$ cat config.mk
export PLATFORM = asap7
export DESIGN_NAME = decode_pipe_flat
export DESIGN_NICKNAME = d
export VERILOG_FILES = /design/src/rtl/decode_pipe_pkg.sv /design/src/rtl/decode_pipe_if.sv /design/src/rtl/decode_pipe_scoreboard.sv /design/src/rtl/decode_pipe.sv /design/src/flat_wrapper.sv
export SDC_FILE = /design/constraint.sdc
export NUM_CORES = 1
export LEC_CHECK = 0
export ABC_AREA = 1
export BUFFER_PORTS_ARGS = -buffer_cell BUFx2_ASAP7_75t_R
export CAP_MARGIN = 0
export CORE_MARGIN = 2
export CORE_UTILIZATION = 60
export CORNER = BC
export CTS_CLUSTER_SIZE = 28
export DETAILED_ROUTE_END_ITERATION = 12
export PLACE_DENSITY = 0.92
export SYNTH_ARGS = -nofsm -noshare
export SYNTH_HDL_FRONTEND = slang
export SYNTH_HIERARCHICAL = 1
export SYNTH_MINIMUM_KEEP_SIZE = 0
export SYNTH_SLANG_ARGS = --single-unit
$ cat constraint.sdc
# times in ps, capacitances in fF
create_clock -name clk -period 440 [get_ports clk]
set_clock_uncertainty 20 [all_clocks]
set_input_delay 44 -clock clk [delete_from_list [all_inputs] [get_ports clk]]
set_output_delay 44 -clock clk [all_outputs]
set_load 5 [all_outputs]
$ cat src/rtl/decode_pipe_pkg.sv
// decode_pipe_pkg: LC-3b types, control word and control ROM shared by the decode stage
package decode_pipe_pkg;

    typedef logic [2:0] lc3b_nzp;

    typedef enum logic [3:0] {
        OP_BR, OP_ADD, OP_LDB, OP_STB, OP_JSR, OP_AND, OP_LDR, OP_STR,
        OP_RTI, OP_XOR, OP_RSV_A, OP_RSV_B, OP_JMP, OP_SHF, OP_LEA, OP_TRAP
    } lc3b_opcode;

    typedef struct packed {
        lc3b_opcode opcode;
        logic       load_regfile;
        logic       load_cc;
        logic       use_sr1;
        logic       use_sr2;
        logic       use_cc;
        logic       sr2_sel;
        logic       dest_sel;
    } lc3b_control_word;

    // JSR and JSRR share an opcode; both are treated as reading the base register.
    function automatic lc3b_control_word control_rom(lc3b_opcode op, logic imm);
        lc3b_control_word cw;
        cw              = '0;
        cw.opcode       = op;
        cw.load_regfile = op inside {OP_ADD, OP_AND, OP_XOR, OP_SHF, OP_LDB, OP_LDR, OP_LEA, OP_JSR, OP_TRAP};
        cw.load_cc      = op inside {OP_ADD, OP_AND, OP_XOR, OP_SHF, OP_LDB, OP_LDR};
        cw.use_sr1      = op inside {OP_ADD, OP_AND, OP_XOR, OP_SHF, OP_LDB, OP_LDR, OP_STB, OP_STR, OP_JMP, OP_JSR};
        cw.use_sr2      = (op inside {OP_ADD, OP_AND, OP_XOR} && !imm) || op inside {OP_STB, OP_STR};
        cw.use_cc       = op == OP_BR;
        cw.sr2_sel      = op inside {OP_STB, OP_STR};
        cw.dest_sel     = op inside {OP_JSR, OP_TRAP};
        return cw;
    endfunction

endpackage

$ cat src/rtl/decode_pipe_if.sv
// decode_pipe_if: fetch, writeback and execute-side signals of the decode stage
interface decode_pipe_if #(
    parameter int WIDTH = 16,
    parameter int NREGS = 8
);
    import decode_pipe_pkg::*;

    localparam int RW = $clog2(NREGS);

    logic             in_valid;
    logic             in_ready;
    logic [WIDTH-1:0] in_npc;
    logic [15:0]      in_ir;
    logic             wb_valid;
    logic [RW-1:0]    wb_dest;
    logic [WIDTH-1:0] wb_data;
    logic             wb_cc_valid;
    lc3b_nzp          wb_cc;
    logic             flush;
    logic             out_valid;
    logic             out_ready;
    logic [WIDTH-1:0] out_npc;
    logic [15:0]      out_ir;
    lc3b_control_word out_cw;
    logic [WIDTH-1:0] out_sr1;
    logic [WIDTH-1:0] out_sr2;
    lc3b_nzp          out_cc;
    logic [RW-1:0]    out_dr;
    logic             stall;

    modport master (
        output in_valid, in_npc, in_ir, wb_valid, wb_dest, wb_data, wb_cc_valid, wb_cc, flush, out_ready,
        input  in_ready, out_valid, out_npc, out_ir, out_cw, out_sr1, out_sr2, out_cc, out_dr, stall
    );

    modport slave (
        input  in_valid, in_npc, in_ir, wb_valid, wb_dest, wb_data, wb_cc_valid, wb_cc, flush, out_ready,
        output in_ready, out_valid, out_npc, out_ir, out_cw, out_sr1, out_sr2, out_cc, out_dr, stall
    );

endinterface

$ cat src/rtl/decode_pipe_scoreboard.sv
// decode_pipe_scoreboard: per-entry counters of writes issued but not yet written back
module decode_pipe_scoreboard #(
    parameter int  NREGS  = 8,
    parameter int  PEND_W = 2,
    localparam int IW     = NREGS > 1 ? $clog2(NREGS) : 1
) (
    input  logic                         clk,
    input  logic                         reset_n,
    input  logic                         clear,
    input  logic                         inc,
    input  logic [IW-1:0]                inc_idx,
    input  logic                         dec,
    input  logic [IW-1:0]                dec_idx,
    output logic [NREGS-1:0][PEND_W-1:0] eff,
    output logic [NREGS-1:0]             full
);

    logic [NREGS-1:0][PEND_W-1:0] pend_q, pend_d;

    // Count as seen after this cycle's writeback, so a retiring write releases its reader at once
    always_comb begin
        for (int r = 0; r < NREGS; r++) begin
            eff[r]  = dec && dec_idx == IW'(r) && pend_q[r] != '0 ? pend_q[r] - 1'b1 : pend_q[r];
            full[r] = &pend_q[r];
        end
    end

    // Issue and retire on the same entry cancel out; flush drops every count
    always_comb begin
        pend_d = '0;
        if (!clear)
            for (int r = 0; r < NREGS; r++)
                pend_d[r] = inc && inc_idx == IW'(r) ? (dec && dec_idx == IW'(r) ? pend_q[r] : pend_q[r] + 1'b1) : eff[r];
    end

    // Counter state
    always_ff @(posedge clk) begin
        if (!reset_n) pend_q <= '0;
        else          pend_q <= pend_d;
    end

endmodule

$ cat src/rtl/decode_pipe.sv
// decode_pipe: LC-3b decode stage with register file, hazard scoreboard and ID/EX register
module decode_pipe
    import decode_pipe_pkg::*;
#(
    parameter int WIDTH  = 16,
    parameter int NREGS  = 8,
    parameter int PEND_W = 2
) (
    input  logic         clk,
    input  logic         reset_n,
    decode_pipe_if.slave bus
);

    localparam int RW = $clog2(NREGS);

    typedef struct packed {
        logic [WIDTH-1:0] npc;
        logic [15:0]      ir;
        lc3b_control_word cw;
        logic [WIDTH-1:0] sr1;
        logic [WIDTH-1:0] sr2;
        lc3b_nzp          cc;
        logic [RW-1:0]    dr;
    } idex_t;

    lc3b_control_word             cw;
    logic [RW-1:0]                sr1, sr2, dr;
    logic [WIDTH-1:0]             sr1_val, sr2_val;
    lc3b_nzp                      cc_val;
    logic                         hazard, accept;
    logic [NREGS-1:0][PEND_W-1:0] reg_eff;
    logic [NREGS-1:0]             reg_full;
    logic [0:0][PEND_W-1:0]       cc_eff;
    logic [0:0]                   cc_full;

    logic [NREGS-1:0][WIDTH-1:0]  regs_q, regs_d;
    lc3b_nzp                      cc_q, cc_d;
    logic                         out_valid_q, out_valid_d;
    idex_t                        idex_q, idex_d;

    // Decode, operand read with writeback bypass, hazard detection and input handshake
    always_comb begin
        cw           = control_rom(lc3b_opcode'(bus.in_ir[15:12]), bus.in_ir[5]);
        sr1          = RW'(bus.in_ir[8:6]);
        sr2          = RW'(cw.sr2_sel ? bus.in_ir[11:9] : bus.in_ir[2:0]);
        dr           = cw.dest_sel ? RW'(NREGS - 1) : RW'(bus.in_ir[11:9]);
        sr1_val      = bus.wb_valid && bus.wb_dest == sr1 ? bus.wb_data : regs_q[sr1];
        sr2_val      = bus.wb_valid && bus.wb_dest == sr2 ? bus.wb_data : regs_q[sr2];
        cc_val       = bus.wb_cc_valid ? bus.wb_cc : cc_q;
        hazard       = (cw.use_sr1 && reg_eff[sr1] != '0) || (cw.use_sr2 && reg_eff[sr2] != '0)
                    || (cw.use_cc && cc_eff[0] != '0) || (cw.load_regfile && reg_full[dr])
                    || (cw.load_cc && cc_full[0]);
        bus.in_ready = (!out_valid_q || bus.out_ready) && !hazard && !bus.flush;
        bus.stall    = bus.in_valid && hazard;
        accept       = bus.in_valid && bus.in_ready;
    end

    // Architectural writes and ID/EX register next state; flush only squashes the output
    always_comb begin
        regs_d = regs_q;
        if (bus.wb_valid) regs_d[bus.wb_dest] = bus.wb_data;
        cc_d        = bus.wb_cc_valid ? bus.wb_cc : cc_q;
        out_valid_d = !bus.flush && (accept || (out_valid_q && !bus.out_ready));
        idex_d      = accept ? '{npc: bus.in_npc, ir: bus.in_ir, cw: cw, sr1: sr1_val, sr2: sr2_val, cc: cc_val, dr: dr}
                             : idex_q;
    end

    // State registers; reset wins over flush and writeback
    always_ff @(posedge clk) begin
        if (!reset_n) begin
            regs_q      <= '0;
            cc_q        <= 3'b010;
            out_valid_q <= 1'b0;
            idex_q      <= '0;
        end else begin
            regs_q      <= regs_d;
            cc_q        <= cc_d;
            out_valid_q <= out_valid_d;
            idex_q      <= idex_d;
        end
    end

    decode_pipe_scoreboard #(.NREGS(NREGS), .PEND_W(PEND_W)) u_reg_sb (
        .clk     (clk),
        .reset_n (reset_n),
        .clear   (bus.flush),
        .inc     (accept && cw.load_regfile),
        .inc_idx (dr),
        .dec     (bus.wb_valid),
        .dec_idx (bus.wb_dest),
        .eff     (reg_eff),
        .full    (reg_full)
    );

    decode_pipe_scoreboard #(.NREGS(1), .PEND_W(PEND_W)) u_cc_sb (
        .clk     (clk),
        .reset_n (reset_n),
        .clear   (bus.flush),
        .inc     (accept && cw.load_cc),
        .inc_idx (1'b0),
        .dec     (bus.wb_cc_valid),
        .dec_idx (1'b0),
        .eff     (cc_eff),
        .full    (cc_full)
    );

    assign bus.out_valid = out_valid_q;
    assign bus.out_npc   = idex_q.npc;
    assign bus.out_ir    = idex_q.ir;
    assign bus.out_cw    = idex_q.cw;
    assign bus.out_sr1   = idex_q.sr1;
    assign bus.out_sr2   = idex_q.sr2;
    assign bus.out_cc    = idex_q.cc;
    assign bus.out_dr    = idex_q.dr;

endmodule

$ cat src/flat_wrapper.sv
// flat-port wrapper written by rule: the top's interface ports become plain ports
module decode_pipe_flat import decode_pipe_pkg::*;
#(
    parameter int WIDTH  = 16,
    parameter int NREGS  = 8,
    parameter int PEND_W = 2
)
  (clk, reset_n, bus_in_valid, bus_in_npc, bus_in_ir, bus_wb_valid, bus_wb_dest, bus_wb_data, bus_wb_cc_valid, bus_wb_cc, bus_flush, bus_out_ready, bus_in_ready, bus_out_valid, bus_out_npc, bus_out_ir, bus_out_cw, bus_out_sr1, bus_out_sr2, bus_out_cc, bus_out_dr, bus_stall);
  decode_pipe_if #(.WIDTH(WIDTH), .NREGS(NREGS)) bus_i ();
  input  logic clk;
  input  logic reset_n;
  input wire logic [$bits(bus_i.in_valid)-1:0] bus_in_valid;
  input wire logic [$bits(bus_i.in_npc)-1:0] bus_in_npc;
  input wire logic [$bits(bus_i.in_ir)-1:0] bus_in_ir;
  input wire logic [$bits(bus_i.wb_valid)-1:0] bus_wb_valid;
  input wire logic [$bits(bus_i.wb_dest)-1:0] bus_wb_dest;
  input wire logic [$bits(bus_i.wb_data)-1:0] bus_wb_data;
  input wire logic [$bits(bus_i.wb_cc_valid)-1:0] bus_wb_cc_valid;
  input wire logic [$bits(bus_i.wb_cc)-1:0] bus_wb_cc;
  input wire logic [$bits(bus_i.flush)-1:0] bus_flush;
  input wire logic [$bits(bus_i.out_ready)-1:0] bus_out_ready;
  output wire logic [$bits(bus_i.in_ready)-1:0] bus_in_ready;
  output wire logic [$bits(bus_i.out_valid)-1:0] bus_out_valid;
  output wire logic [$bits(bus_i.out_npc)-1:0] bus_out_npc;
  output wire logic [$bits(bus_i.out_ir)-1:0] bus_out_ir;
  output wire logic [$bits(bus_i.out_cw)-1:0] bus_out_cw;
  output wire logic [$bits(bus_i.out_sr1)-1:0] bus_out_sr1;
  output wire logic [$bits(bus_i.out_sr2)-1:0] bus_out_sr2;
  output wire logic [$bits(bus_i.out_cc)-1:0] bus_out_cc;
  output wire logic [$bits(bus_i.out_dr)-1:0] bus_out_dr;
  output wire logic [$bits(bus_i.stall)-1:0] bus_stall;
  assign bus_i.in_valid = bus_in_valid;
  assign bus_i.in_npc = bus_in_npc;
  assign bus_i.in_ir = bus_in_ir;
  assign bus_i.wb_valid = bus_wb_valid;
  assign bus_i.wb_dest = bus_wb_dest;
  assign bus_i.wb_data = bus_wb_data;
  assign bus_i.wb_cc_valid = bus_wb_cc_valid;
  assign bus_i.wb_cc = bus_wb_cc;
  assign bus_i.flush = bus_flush;
  assign bus_i.out_ready = bus_out_ready;
  assign bus_in_ready = bus_i.in_ready;
  assign bus_out_valid = bus_i.out_valid;
  assign bus_out_npc = bus_i.out_npc;
  assign bus_out_ir = bus_i.out_ir;
  assign bus_out_cw = bus_i.out_cw;
  assign bus_out_sr1 = bus_i.out_sr1;
  assign bus_out_sr2 = bus_i.out_sr2;
  assign bus_out_cc = bus_i.out_cc;
  assign bus_out_dr = bus_i.out_dr;
  assign bus_stall = bus_i.stall;
  decode_pipe #(.WIDTH(WIDTH), .NREGS(NREGS), .PEND_W(PEND_W)) u_core (.clk(clk), .reset_n(reset_n), .bus(bus_i));
endmodule
# [After elaboration in Yosys (flattened, before gate mapping)]
# Index checks and enable logic that the tools add are counted.
[totals] reg_bits=231 out_inout_bits=84 word_cells=224
[op_classes] addsub=18 magnitude_cmp=5 eq_ne=37 mux=45 bitwise_logic=1 n_reduce_logical=85
[op_table] op="$bwmux 128" n=1
[op_table] op="$bmux 16 s3" n=2
[op_table] op="$mux 16" n=5
[op_table] op="$mux 2" n=29
[op_table] op="$demux 16 s3" n=1
[op_table] op="$logic_and 1x1->1" n=42
[op_table] op="$reduce_bool 2->1" n=14
[op_table] op="$eq 3x3->1 const B" n=8
[op_table] op="$eq 4x4->1 const B" n=5
[op_table] op="$add 2x1->2 const B" n=9
[op_table] op="$ne 2x2->1 const B" n=9
[op_table] op="$reduce_and 2->1" n=9
[op_table] op="$sub 2x1->2 const B" n=9
[op_table] op="$eq 4x3->1 const B" n=4
[op_table] op="$lt 3x4->1 const B" n=4
[op_table] op="$bmux 2 s3" n=2
[op_table] op="$eq 3x2->1 const B" n=4
[op_table] op="$reduce_bool 10->1" n=1
[op_table] op="$mux 3" n=3
[op_table] op="$reduce_bool 9->1" n=1
[op_table] op="$eq 4x2->1 const B" n=2
[op_table] op="$logic_or 1x1->1" n=7
[op_table] op="$eq 3x1->1 const B" n=2
[op_table] op="$eq 3x3->1" n=2
[op_table] op="other kinds (11)" n=16

# [Logic depth before layout (Yosys ltp)]
# Gate-level depths: netlist of the first run.
[logic_depth] word_depth=19 ltp_mapped=23 depth_no_buf=22

# [Cells and area by module]
# The synthesis of the first run kept the hierarchy.
[by_module_without_submodules] mod="decode_pipe" n_inst=1 cells_per_inst=1626 area_each_um2=198.959
[by_module_without_submodules] mod="decode_pipe_scoreboard (u_core.u_reg_sb)" n_inst=1 cells_per_inst=200 area_each_um2=22.672
[by_module_without_submodules] mod="decode_pipe_scoreboard (u_core.u_cc_sb)" n_inst=1 cells_per_inst=30 area_each_um2=3.412

# [Worst setup path after synthesis of the first run]
# OpenSTA, ideal clock, no wires.
[synth_timing] path_type="input to register" start="input bus_wb_dest[2]" end="register u_core/u_reg_sb/pend_q[6] in the netlist's numbering" setup_time_ps=15.3 t_arrival_ps=355.8 required_time_ps=404.7 path_slack_ps=48.8 path_stages=21 path_buffers=1 cell_sequence="INVx2 -> NAND2x2 -> NOR2x1 -> NAND2x1 -> AND2x2 -> NOR2x1 -> AO21x1 -> AO21x1 -> NAND2x1 -> AOI21x1 -> OAI21x1 -> NOR3x1 -> BUFx6f -> NAND3x1 -> INVx1 -> NAND2x1 -> NOR2x1 -> NAND2x2 -> OAI21x1 -> AND2x4 -> NOR2x2"
[synth_lines] item="from (decl)" line_no="flat_wrapper.sv:16" source="input wire logic [$bits(bus_i.wb_dest)-1:0] bus_wb_dest;"
[synth_lines] item="to (signal assigned)" line_no="decode_pipe_scoreboard.sv:39" source="else pend_q <= pend_d;"
[synth_lines] item="to (decl)" line_no="decode_pipe_scoreboard.sv:18" source="logic [NREGS-1:0][PEND_W-1:0] pend_q, pend_d;"

==> reports/results.txt, run 1 <==
status - completed
sequential cell area fraction in the yosys report - 29.4%
Worst R2R Start - u_core/u_reg_sb/pend_q[6]
Post-DRT Antenna Nets - 0
first-pass GRT wire length - 8760 um
Setup TNS - 0 ps
required time of the critical path - 376 ps
critical path capture point type - primary output
cell family with most CP delay - simple AND/OR/NAND/NOR gates
area delta synth->final - 10.4%
Peak supply drop - 2.95 mV
WP data arrival - 346 ps
Final Hold Vio Count - 0
hold path start - bus_wb_data[12]
Final min period - 410 ps
Critical Path, Cell by Cell - AND2x2 -> NOR3x1 -> XNOR2x2 -> OR2x2 -> OA21x2 -> AOI21x1 -> NAND2x1 -> AOI21x1 -> OAI21x1 -> NOR3x2 -> BUFx3 -> BUFx2
Critical Path Fanout Max - 6
Worst-Skew Late Latency - 77 ps
CTS tree - built
Die ar. - 546 um^2
Post-CTS Resized - 0
share of cells above drive strength 1 - 29.2%
synth warn - 35
Worst path slowest cell - DFFHQNx1
slowest stage delay, CP - 56 ps
M4 WL - 844 um
CP most frequent cell - AOI21x1
Crit Path Class - flop to primary output
antenna fix cells - 0
Final nets - 2126
DR vias - 17800
die width - 23.4 um
Core Region - 370 um^2
H-tree depth - 1
routed wl M3 - 2850 um
final non-filler cell total - 2220
Synth Register Bits - 227
Final Wtd Congestion - 0.601
Logic pwr share - 25.4%
Seq pwr share - 43.1%
M2 WL - 1860 um
Worst Max-Slew Pin Slew - 209 ps
final setup fails - 0
Via density - 8.00
Internal - 1.33 mW
vias in the first global route - 16200
switching portion of total power - 32.2%
Lkg Pwr - 153 nW
Psw - 631 uW
detailed-route wire length per cell - 2.59 um
placed cells - 2020
clock-pin transition on the worst setup and hold timing paths - 13 ps
chip height - 23.4 um
Peak Freq - 2440 MHz
Residual DRC - 0
CTS Buffer Depth - 3
Ports - 145
Yosys cell types - 34
Critical path origin - u_core/u_reg_sb/pend_q[6]
DRT Pass-1 Iters - 4
Inserted Clock Buffers - 27
critical path launch point type - flop
PwrDens - 7880 nW/um^2
synthesized area - 225 um^2
Initial DRC Count - 409
commonest non-fill, non-tap cell in the layout - BUFx2
commonest non-fill, non-tap cells in the layout - BUFx2, NAND2x1, DFFHQNx1
synthesized area per cell - 0.121 um^2
largest net degree at the start of global routing - 133
Tcrit/Tclk final - 93.2%
clock net sink count - 227
Cells after Synth - 1856
RSZ-0062 raised after global routing - no
Tot GR Track Use - 12.3%
Rows - 71
port bufs - 144
hpwl dp - 3510 um
max-slew violation count - 0
hold crit path type - input pin to flop
Max-Cap Viols - 0
CP Buf/Inv Count - 2
gr ovfl total - 0
clock share of power - 31.5%
CTS root buffer - BUFx4
effective utilization at floorplan - 60.9%
Pwr Total - 1.96 mW
Final Routed Wirelength - 5750 um
Rel. slew slack - 34.8%
==> through the flow <==
stage | area, um^2 | setup slack, ps | util (%) | hold slack (ps)
after global placement | 231 | 28.8 | 62.5 | 23.2
after CTS | 248 | 30.1 | 67.2 | 0.0112
after floorplan | 225 | 48.8 | - | 26.5
after detailed placement | 231 | 20.1 | 62.5 | 23.6
after global routing | 248 | 18.8 | 67.2 | 0.470
final | 248 | 30.0 | 67.2 | 2.39
==> worst reg2reg max path: stages (launching register included) <==
cell      delay [ps]
DFFHQNx1          56
AND2x2            29
NOR3x1            13
XNOR2x2           27
OR2x2             20
OA21x2            18
AOI21x1            9
NAND2x1           13
AOI21x1           13
OAI21x1           17
NOR3x2            13
BUFx3             21
BUFx6f            33
NAND3x1           29
BUFx2             19
AOI21x1            9
BUFx2             19
==> synthesized netlist by cell type <==
cell / n / share of area (%)
XNOR2x2: 4 / 0.29
OR3x1: 3 / 0.12
NAND2x1: 260 / 10
BUFx6f: 8 / 0.52
NOR2x1: 154 / 6.0
INVx2: 7 / 0.18
AOI21x1: 193 / 10
AND2x2: 22 / 0.86
AO21x1: 182 / 7.1
AND4x1: 1 / 0.045
OAI21x1: 173 / 9.0
BUFx2: 131 / 4.2
NOR2x2: 18 / 1.2
INVx1: 172 / 3.3
BUFx3: 12 / 0.47
OA22x2: 5 / 0.32
DFFHQNx1: 227 / 29
BUFx4: 1 / 0.045
NAND3x1: 93 / 6.6
NAND2x2: 14 / 0.91
BUFx5: 4 / 0.21
NOR3x2: 1 / 0.13
XOR2x2: 4 / 0.29
OA211x2: 128 / 6.6
BUFx12f: 1 / 0.12
NOR3x1: 5 / 0.36
OR2x2: 3 / 0.12
AOI211x1: 4 / 0.31
AND2x4: 2 / 0.13
AND3x1: 6 / 0.23
TIELOx1: 1 / 0.019
INVx4: 2 / 0.078
OA21x2: 11 / 0.50
BUFx4f: 4 / 0.21
==> flip-flops by register name, indices dropped and copies added (netlist names), 3 cells and up <==
register,cells
u_core/regs_q,128
u_core/bus.out_ir,16
u_core/bus.out_npc,16
u_core/bus.out_sr1,16
u_core/bus.out_sr2,16
u_core/u_reg_sb/pend_q,16
u_core/bus.out_cw,7
u_core/bus.out_cc,3
u_core/bus.out_dr,3
u_core/cc_q,3
==> what timing repair did <==
action | in CTS | in global routing
hold buffers | 158 | 0
setup buffers | 0 | 0
endpoints found under the hold margin | 188 | 0
endpoints found under the setup margin | 0 | 0
==> cell families after synthesis <==
family | synth area share (%)
AO/OA/AOI/OAI | 33.8
XOR/XNOR | 0.570
buffers and inverters | 9.41
flip-flops | 29.4
other | 0.0194
AND/OR/NAND/NOR | 26.8
==> area by class of cell <==
| class | instances | area, um^2 |
|---|---|---|
| timing repair buffer | 338 | 25.8 |
| tie | 4 | 0.175 |
| clock inverter | 2 | 0.190 |
| sequential | 227 | 66.2 |
| fill | 1542 | 121 |
| inverter | 181 | 8.16 |
| tap | 142 | 4.14 |
| multi-input combinational | 1286 | 138 |
| clock buffer | 40 | 5.79 |
==> power groups by stage <==
stage | sequential [mW] | combinational [mW] | clock, mW
after global routing | 0.845 | 0.511 | 0.638
final | 0.844 | 0.497 | 0.617
after floorplan | 0.865 | 0.392 | 0
after global placement | 0.867 | 0.449 | 0
after detailed placement | 0.867 | 0.454 | 0
after CTS | 0.844 | 0.486 | 0.612
==> per-layer routing <==
metal | vias to the layer above | share of wire [%] | global-route usage (%)
M1 | 6590 | - | -
M2 | 9482 | 32 | 28.1
M3 | 1518 | 50 | 25.8
M4 | 171 | 15 | 3.41
M5 | 0 | 3.3 | 2.46
M6 | 0 | 0 | 0
M7 | - | 0 | 0
==> final timing paths <==
path	to	slack, ps	cells past startpoint
setup / recovery	bus_in_ready	30	12
hold / removal	u_core/bus.out_sr2[12]	2	6
setup reg to reg	u_core/bus.out_npc[8]	56	16
hold reg to reg	u_core/bus.out_sr1[4]	24	3
No activity file was read; power rests on OpenSTA's default activity.
==> inputs of run 2 (changes only) <==
--- a/config.mk
+++ b/config.mk
@@ -14,6 +14,7 @@
 export CTS_CLUSTER_SIZE = 28
 export DETAILED_ROUTE_END_ITERATION = 12
 export PLACE_DENSITY = 0.92
+export SLEW_MARGIN = 20
 export SYNTH_ARGS = -nofsm -noshare
 export SYNTH_HDL_FRONTEND = slang
 export SYNTH_HIERARCHICAL = 1
==> constraint.sdc (replaced) <==
# times in ps, capacitances in fF
create_clock -name clk -period 515 [get_ports clk]
set_clock_uncertainty 20 [all_clocks]
set_input_delay 51.5 -clock clk [delete_from_list [all_inputs] [get_ports clk]]
set_output_delay 51.5 -clock clk [all_outputs]
set_load 5 [all_outputs]
==> run 2 against run 1 <==
Compared with the run above:
- clock power fell by 9.7%
- sequential power fell by 15%
- clock-buffer cell count rose by 3
- via count fell by 2.3%
- sequential cell count did not move
- highest routed layer unchanged
==> reports/results.txt, run 2 (same netlist as run 1, synthesis figures left out) <==
status - completed
area delta synth->final - 9.50%
Tot GR Track Use - 11.8%
Setup TNS - 0 ps
Initial DRC Count - 298
FF-to-FF setup slack - 113 ps
max FFs per register - 128
commonest non-fill, non-tap cells in the layout - BUFx2, NAND2x1, DFFHQNx1
hold depth - 5
Most Used Layer, Global Route - M2
switching portion of total power - 31.5%
cell area after layout - 246 um^2
GR M3 Demand/Resource - 24.8%
Final min period - 404 ps
largest net degree at the start of global routing - 82
detailed-route wire length per cell - 2.52 um
H-tree depth - 1
effective utilization at floorplan - 60.9%
hold path start - bus_in_ir[1]
hpwl dp - 3420 um
DRT Pass-1 Iters - 6
Tcrit/Tclk final - 78.4%
Rows - 71
Critical path origin - u_core/u_reg_sb/pend_q[6]
CTS Buffer Depth - 3
Peak Freq - 2480 MHz
routed wl M3 - 2720 um
Final Wtd Congestion - 0.608
antenna fix cells - 0
Internal - 1.16 mW
Ports - 145
Final nets - 2089
R2R Path End - u_core/bus.out_ir[0]
Critical Path Fanout Max - 6
Max-Cap Viols - 0
Die ar. - 546 um^2
RSZ-0062 raised after global routing - no
clock net sink count - 227
gr ovfl total - 0
Lkg Pwr - 151 nW
M4 WL - 801 um
Post-DRT Antenna Nets - 0
Final Routed Wirelength - 5510 um
final setup fails - 0
Cell Area, Placed - 230 um^2
first-pass GRT wire length - 8400 um
GR Util M2 - 27.1%
die width - 23.4 um
Worst-Skew Late Latency - 76 ps
port bufs - 144
required time of the critical path - 444 ps
DR vias - 17400
clock share of power - 32.8%
worst r2r path cells - 15
WP data arrival - 332 ps
Worst R2R Start - u_core/u_reg_sb/pend_q[6]
Rel. slew slack - 21.8%
Post-CTS Resized - 0
Logic pwr share - 24.7%
Crit Path Class - flop to primary output
Hold EP - u_core/bus.out_ir[1]
hold crit path type - input pin to flop
Seq pwr share - 42.5%
PwrDens - 6890 nW/um^2
max-slew violation count - 0
Top reg by flops - u_core/regs_q
post-layout util - 66.7%
commonest non-fill, non-tap cell in the layout - BUFx2
chip height - 23.4 um
Pwr Total - 1.70 mW
Residual DRC - 0
share of cells above drive strength 1 - 28.0%
Via density - 7.94
M4 Use GR - 2.81%
vias in the first global route - 15700
Final Hold Vio Count - 0
Peak supply drop - 2.51 mV
WHS - 3.39 ps
clock-pin transition on the worst setup and hold timing paths - 14 ps
Inserted Clock Buffers - 27
CTS root buffer - BUFx4
critical path capture point type - primary output
Worst Max-Slew Pin Slew - 250 ps
Core Region - 370 um^2
M2 WL - 1790 um
critical path launch point type - flop
Psw - 535 uW
CTS tree - built
[run 2: worst max path at each step]
stage,endpoint
after floorplan,u_core/u_reg_sb/pend_q[6]
after global placement,u_core/u_reg_sb/pend_q[11]
after detailed placement,u_core/u_reg_sb/pend_q[6]
after CTS,bus_in_ready
after global routing,bus_in_ready
final,bus_in_ready
[run 2: area by class of cell]
type	instances	area, um^2
clock buffers	43	6.37
repair buffers	301	23.2
flip-flops and latches	227	66.2
clock inverters	3	0.219
tie cells	4	0.175
multi-input cells	1286	138
well taps	142	4.14
fillers	1594	123
inverters	181	8.16
[run 2: power by group through the flow]
stage               logic, mW  clock network (mW)  registers (mW)
CTS                     0.411               0.555           0.721
finish                  0.419               0.557           0.721
global route            0.432               0.579           0.722
floorplan               0.335                   0           0.739
detailed placement      0.387                   0           0.741
global placement        0.383                   0           0.741
[run 2: repair_timing]
action,CTS,global route
hold buffers,135,1
setup buffers,0,0
hold endpoints to repair,171,7
[run 2: stage by stage]
step / worst slack, ps / std cells
3_3_place_gp: 93.8 / 2001
5_1_grt: 98.7 / 2187
2_1_floorplan: 116 / 1859
6_report: 111 / 2187
3_5_place_dp: 86.4 / 2003
4_1_cts: 111 / 2184
[run 2: critical path, cell delays in order (launching register included)]
cell and delay [ps]:
DFFHQNx1 55, AND2x2 28, NOR3x1 13, XNOR2x2 27, OR2x2 20, OA21x2 19
AOI21x1 10, NAND2x1 13, AOI21x1 11, OAI21x1 15, NOR3x2 17, BUFx2 25
[run 2: layer usage]
metal	share of wire, %	up-vias
M1	-	6520
M2	32	9260
M3	49	1413
M4	15	166
M5	3.5	0
M6	0	0
M7	0	-
==> inputs of run 3 (changes only) <==
--- a/config.mk
+++ b/config.mk
@@ -5,15 +5,15 @@
 export SDC_FILE = /design/constraint.sdc
 export NUM_CORES = 1
 export LEC_CHECK = 0
-export ABC_AREA = 1
+export ABC_AREA = 0
 export BUFFER_PORTS_ARGS = -buffer_cell BUFx2_ASAP7_75t_R
 export CAP_MARGIN = 0
 export CORE_MARGIN = 2
-export CORE_UTILIZATION = 60
+export CORE_UTILIZATION = 55
 export CORNER = BC
 export CTS_CLUSTER_SIZE = 28
 export DETAILED_ROUTE_END_ITERATION = 12
-export PLACE_DENSITY = 0.92
+export PLACE_DENSITY = 0.89
 export SLEW_MARGIN = 20
 export SYNTH_ARGS = -nofsm -noshare
 export SYNTH_HDL_FRONTEND = slang
==> constraint.sdc (replaced) <==
# times in ps, capacitances in fF
create_clock -name clk -period 340 [get_ports clk]
set_clock_uncertainty 20 [all_clocks]
set_input_delay 34 -clock clk [delete_from_list [all_inputs] [get_ports clk]]
set_output_delay 34 -clock clk [all_outputs]
set_load 5 [all_outputs]
==> run 3 against run 2 <==
Compared with the run above:
- routed wire length is 3.2% lower
- the run now ends with setup timing unresolved
- core utilization is 0.46 points lower
- via count is 1.8% lower
- largest power group unchanged
- design area is 5.4% lower
- worst setup slack worse by 160 ps
- largest cell class unchanged
- synthesized cell count is 11% lower
- area after synthesis is 12% lower
- sequential cell count stayed put
- total power is 55% higher
- die area is 3.3% lower
- first-iteration DRC count is 100% higher
==> reports/results.txt, run 3 <==
multi-input logic area - 113 um^2
Internal - 1.91 mW
antenna fix cells - 0
CTS Buffer Depth - 3
synthesized area per cell - 0.120 um^2
Final Routed Wirelength - 5330 um
slowest stage delay, CP - 41 ps
failing checks - setup timing
Worst-Skew Late Latency - 76 ps
Setup TNS - -836 ps
Worst R2R Start - u_core/u_reg_sb/pend_q[5]
effective utilization at floorplan - 56.3%
die width - 23.0 um
commonest non-fill, non-tap cell in the layout - BUFx2
complex-gate fraction of the synthesized area - 27.9%
status - finished, violations left
most common library cells after synthesis - OA211x2, DFFHQNx1, NAND2x1, INVx1, BUFx2
Post-DRT Antenna Nets - 0
largest family of logic cells by synthesized area - compound AO/OA/AOI/OAI gates
Synth Flop Type - DFFHQNx1
detailed-route wire length per cell - 2.53 um
DR vias - 17000
Tot GR Track Use - 11.4%
Final Wtd Congestion - 0.592
Pwr Total - 2.63 mW
count leader, synth - OA211x2
Crit Path Class - flop to primary output
max-slew violation count - 0
Hold EP - u_core/u_cc_sb/pend_q[1]
max FFs per register - 128
xor-xnor portion of the synthesized cell area - 1.06%
Top reg by flops - u_core/regs_q
hpwl dp - 3290 um
Cells after Synth - 1647
commonest non-fill, non-tap cells in the layout - BUFx2, OA211x2, DFFHQNx1
Peak supply drop - 3.99 mV
Initial DRC Count - 596
Final Hold Vio Count - 0
Critical Path, Cell by Cell - INVx1 -> AND3x1 -> AO21x1 -> OR3x1 -> OA211x2 -> OR3x1 -> AND3x1 -> OR4x1 -> BUFx3 -> AO21x2 -> AND2x4 -> BUFx6f
cell area after layout - 233 um^2
critical path capture point type - primary output
largest net degree at the start of global routing - 132
Final nets - 2017
hold path start - bus_wb_cc_valid
Ports - 145
Critical Path Fanout Max - 3
Inserted Clock Buffers - 26
Worst Max-Slew Pin Slew - 259 ps
clock share of power - 32.9%
worst setup margin - -46.3 ps
worst r2r path cells - 16
DRT Pass-1 Iters - 4
Rel. slew slack - 19.2%
Seq pwr share - 42.0%
area share of the largest cell type after synthesis - 33.4%
first-pass GRT wire length - 8020 um
share of cells above drive strength 1 - 51.3%
Fill cells - 1598
adder-cell share of the synthesized area - 0%
Residual DRC - 0
synthesized area - 198 um^2
Yosys cell types - 45
H-tree depth - 1
Lkg Pwr - 164 nW
vias in the first global route - 15100
chip height - 23.0 um
hold depth - 6
synth warn - 35
simple-gate portion of the synthesized area - 27.9%
Synth Register Bits - 227
clock-pin transition on the worst setup and hold timing paths - 12 ps
Rows - 69
Async S/R FF share, synth - 0%
cell family with most CP delay - simple AND/OR/NAND/NOR gates
port bufs - 144
switching portion of total power - 27.4%
ranking of synthesized cells by area - DFFHQNx1, OA211x2, NAND2x1
CTS tree - built
Core Region - 352 um^2
WP data arrival - 332 ps
FF-to-FF setup slack - -20 ps
hold crit path type - input pin to flop
Die ar. - 528 um^2
PwrDens - 11300 nW/um^2
Logic pwr share - 25.1%
Final min period - 386 ps
R2R Path End - u_core/bus.out_sr1[2]
Peak Freq - 2590 MHz
post-synth top area cell - DFFHQNx1
Worst path slowest cell - DFFHQNx1
clock net sink count - 227
Cell Area, Placed - 211 um^2
area delta synth->final - 17.6%
final setup fails - 78
required time of the critical path - 286 ps
sequential cell area fraction in the yosys report - 33.4%
FF/Latch Area - 66.2 um^2
Psw - 722 uW
critical path launch point type - flop
CTS root buffer - BUFx4
CP Buf/Inv Count - 3
Max-Cap Viols - 0
Via density - 8.08
RSZ-0062 raised after global routing - yes
gr ovfl total - 0
Tcrit/Tclk final - 114%
==> run 3: tightest hold or removal path, delay by kind of cell <==
family / cells / cell delay (ps)
AOI/OAI and AO/OA: 3 / 43
buffers and inverters: 3 / 32
==> run 3: how the worst max path moves through the flow <==
stage	start	end	depth (start not counted)	slack, ps
floorplan	bus_wb_valid	u_core/u_reg_sb/pend_q[0]	18	-74
global placement	bus_wb_dest[0]	u_core/u_reg_sb/pend_q[0]	16	-43
detailed placement	bus_wb_dest[0]	u_core/u_reg_sb/pend_q[12]	16	-49
CTS	u_core/u_reg_sb/pend_q[5]	bus_stall	12	-46
global route	u_core/u_reg_sb/pend_q[5]	bus_stall	12	-54
finish	u_core/u_reg_sb/pend_q[5]	bus_stall	12	-46
==> run 3: repair_timing <==
item / in CTS / in global routing
endpoints found under the hold margin: 210 / 1
pin swaps: 28 / 33
hold buffers: 170 / 1
gates resized for setup: 10 / 32
endpoints found under the setup margin: 11 / 73
gates cloned: 0 / 8
setup buffers: 4 / 6
==> run 3: kinds of logic after synthesis <==
family,after synthesis
AND/OR/NAND/NOR,606
AO/OA/AOI/OAI,484
buffers and inverters,316
flip-flops,227
XOR/XNOR,13
other,1
==> run 3: power groups by stage <==
stage	Clock, mW	Sequential [mW]	Combinational [mW]
after floorplan	0	1.13	0.480
after global placement	0	1.13	0.576
after detailed placement	0	1.13	0.582
after CTS	0.862	1.10	0.632
after global routing	0.895	1.11	0.679
final	0.866	1.10	0.661
==> run 3: final cells by class <==
class	count	area share [%]
clock buffer	42	2.86
inverter	150	2.85
multi-input combinational	1104	48.5
sequential	227	28.4
tap	138	1.73
tie	5	0.0938
timing repair buffer	442	15.6
==> run 3: through the flow <==
stage,cells,utilization (%),setup WS [ps],hold slack (ps)
6_report,2108,66.2,-46.3,2.87
5_1_grt,2108,66.2,-54.0,0.937
4_1_cts,2096,65.6,-46.0,0.419
3_5_place_dp,1880,59.9,-48.7,28.4
3_3_place_gp,1880,59.9,-42.7,28.0
2_1_floorplan,1651,-,-74.3,21.4
==> run 3: per-layer routing <==
| layer | track usage [%] | up-vias | share of wire (%) | routed length [um] |
|---|---|---|---|---|
| M7 | 0 | - | 0 | 0 |
| M6 | 0 | 0 | 0 | 0 |
| M5 | 2.04 | 2 | 2.7 | 143 |
| M4 | 3.03 | 139 | 15 | 799 |
| M3 | 22.9 | 1563 | 47 | 2520 |
| M2 | 27.0 | 8999 | 35 | 1860 |
| M1 | - | 6337 | - | - |
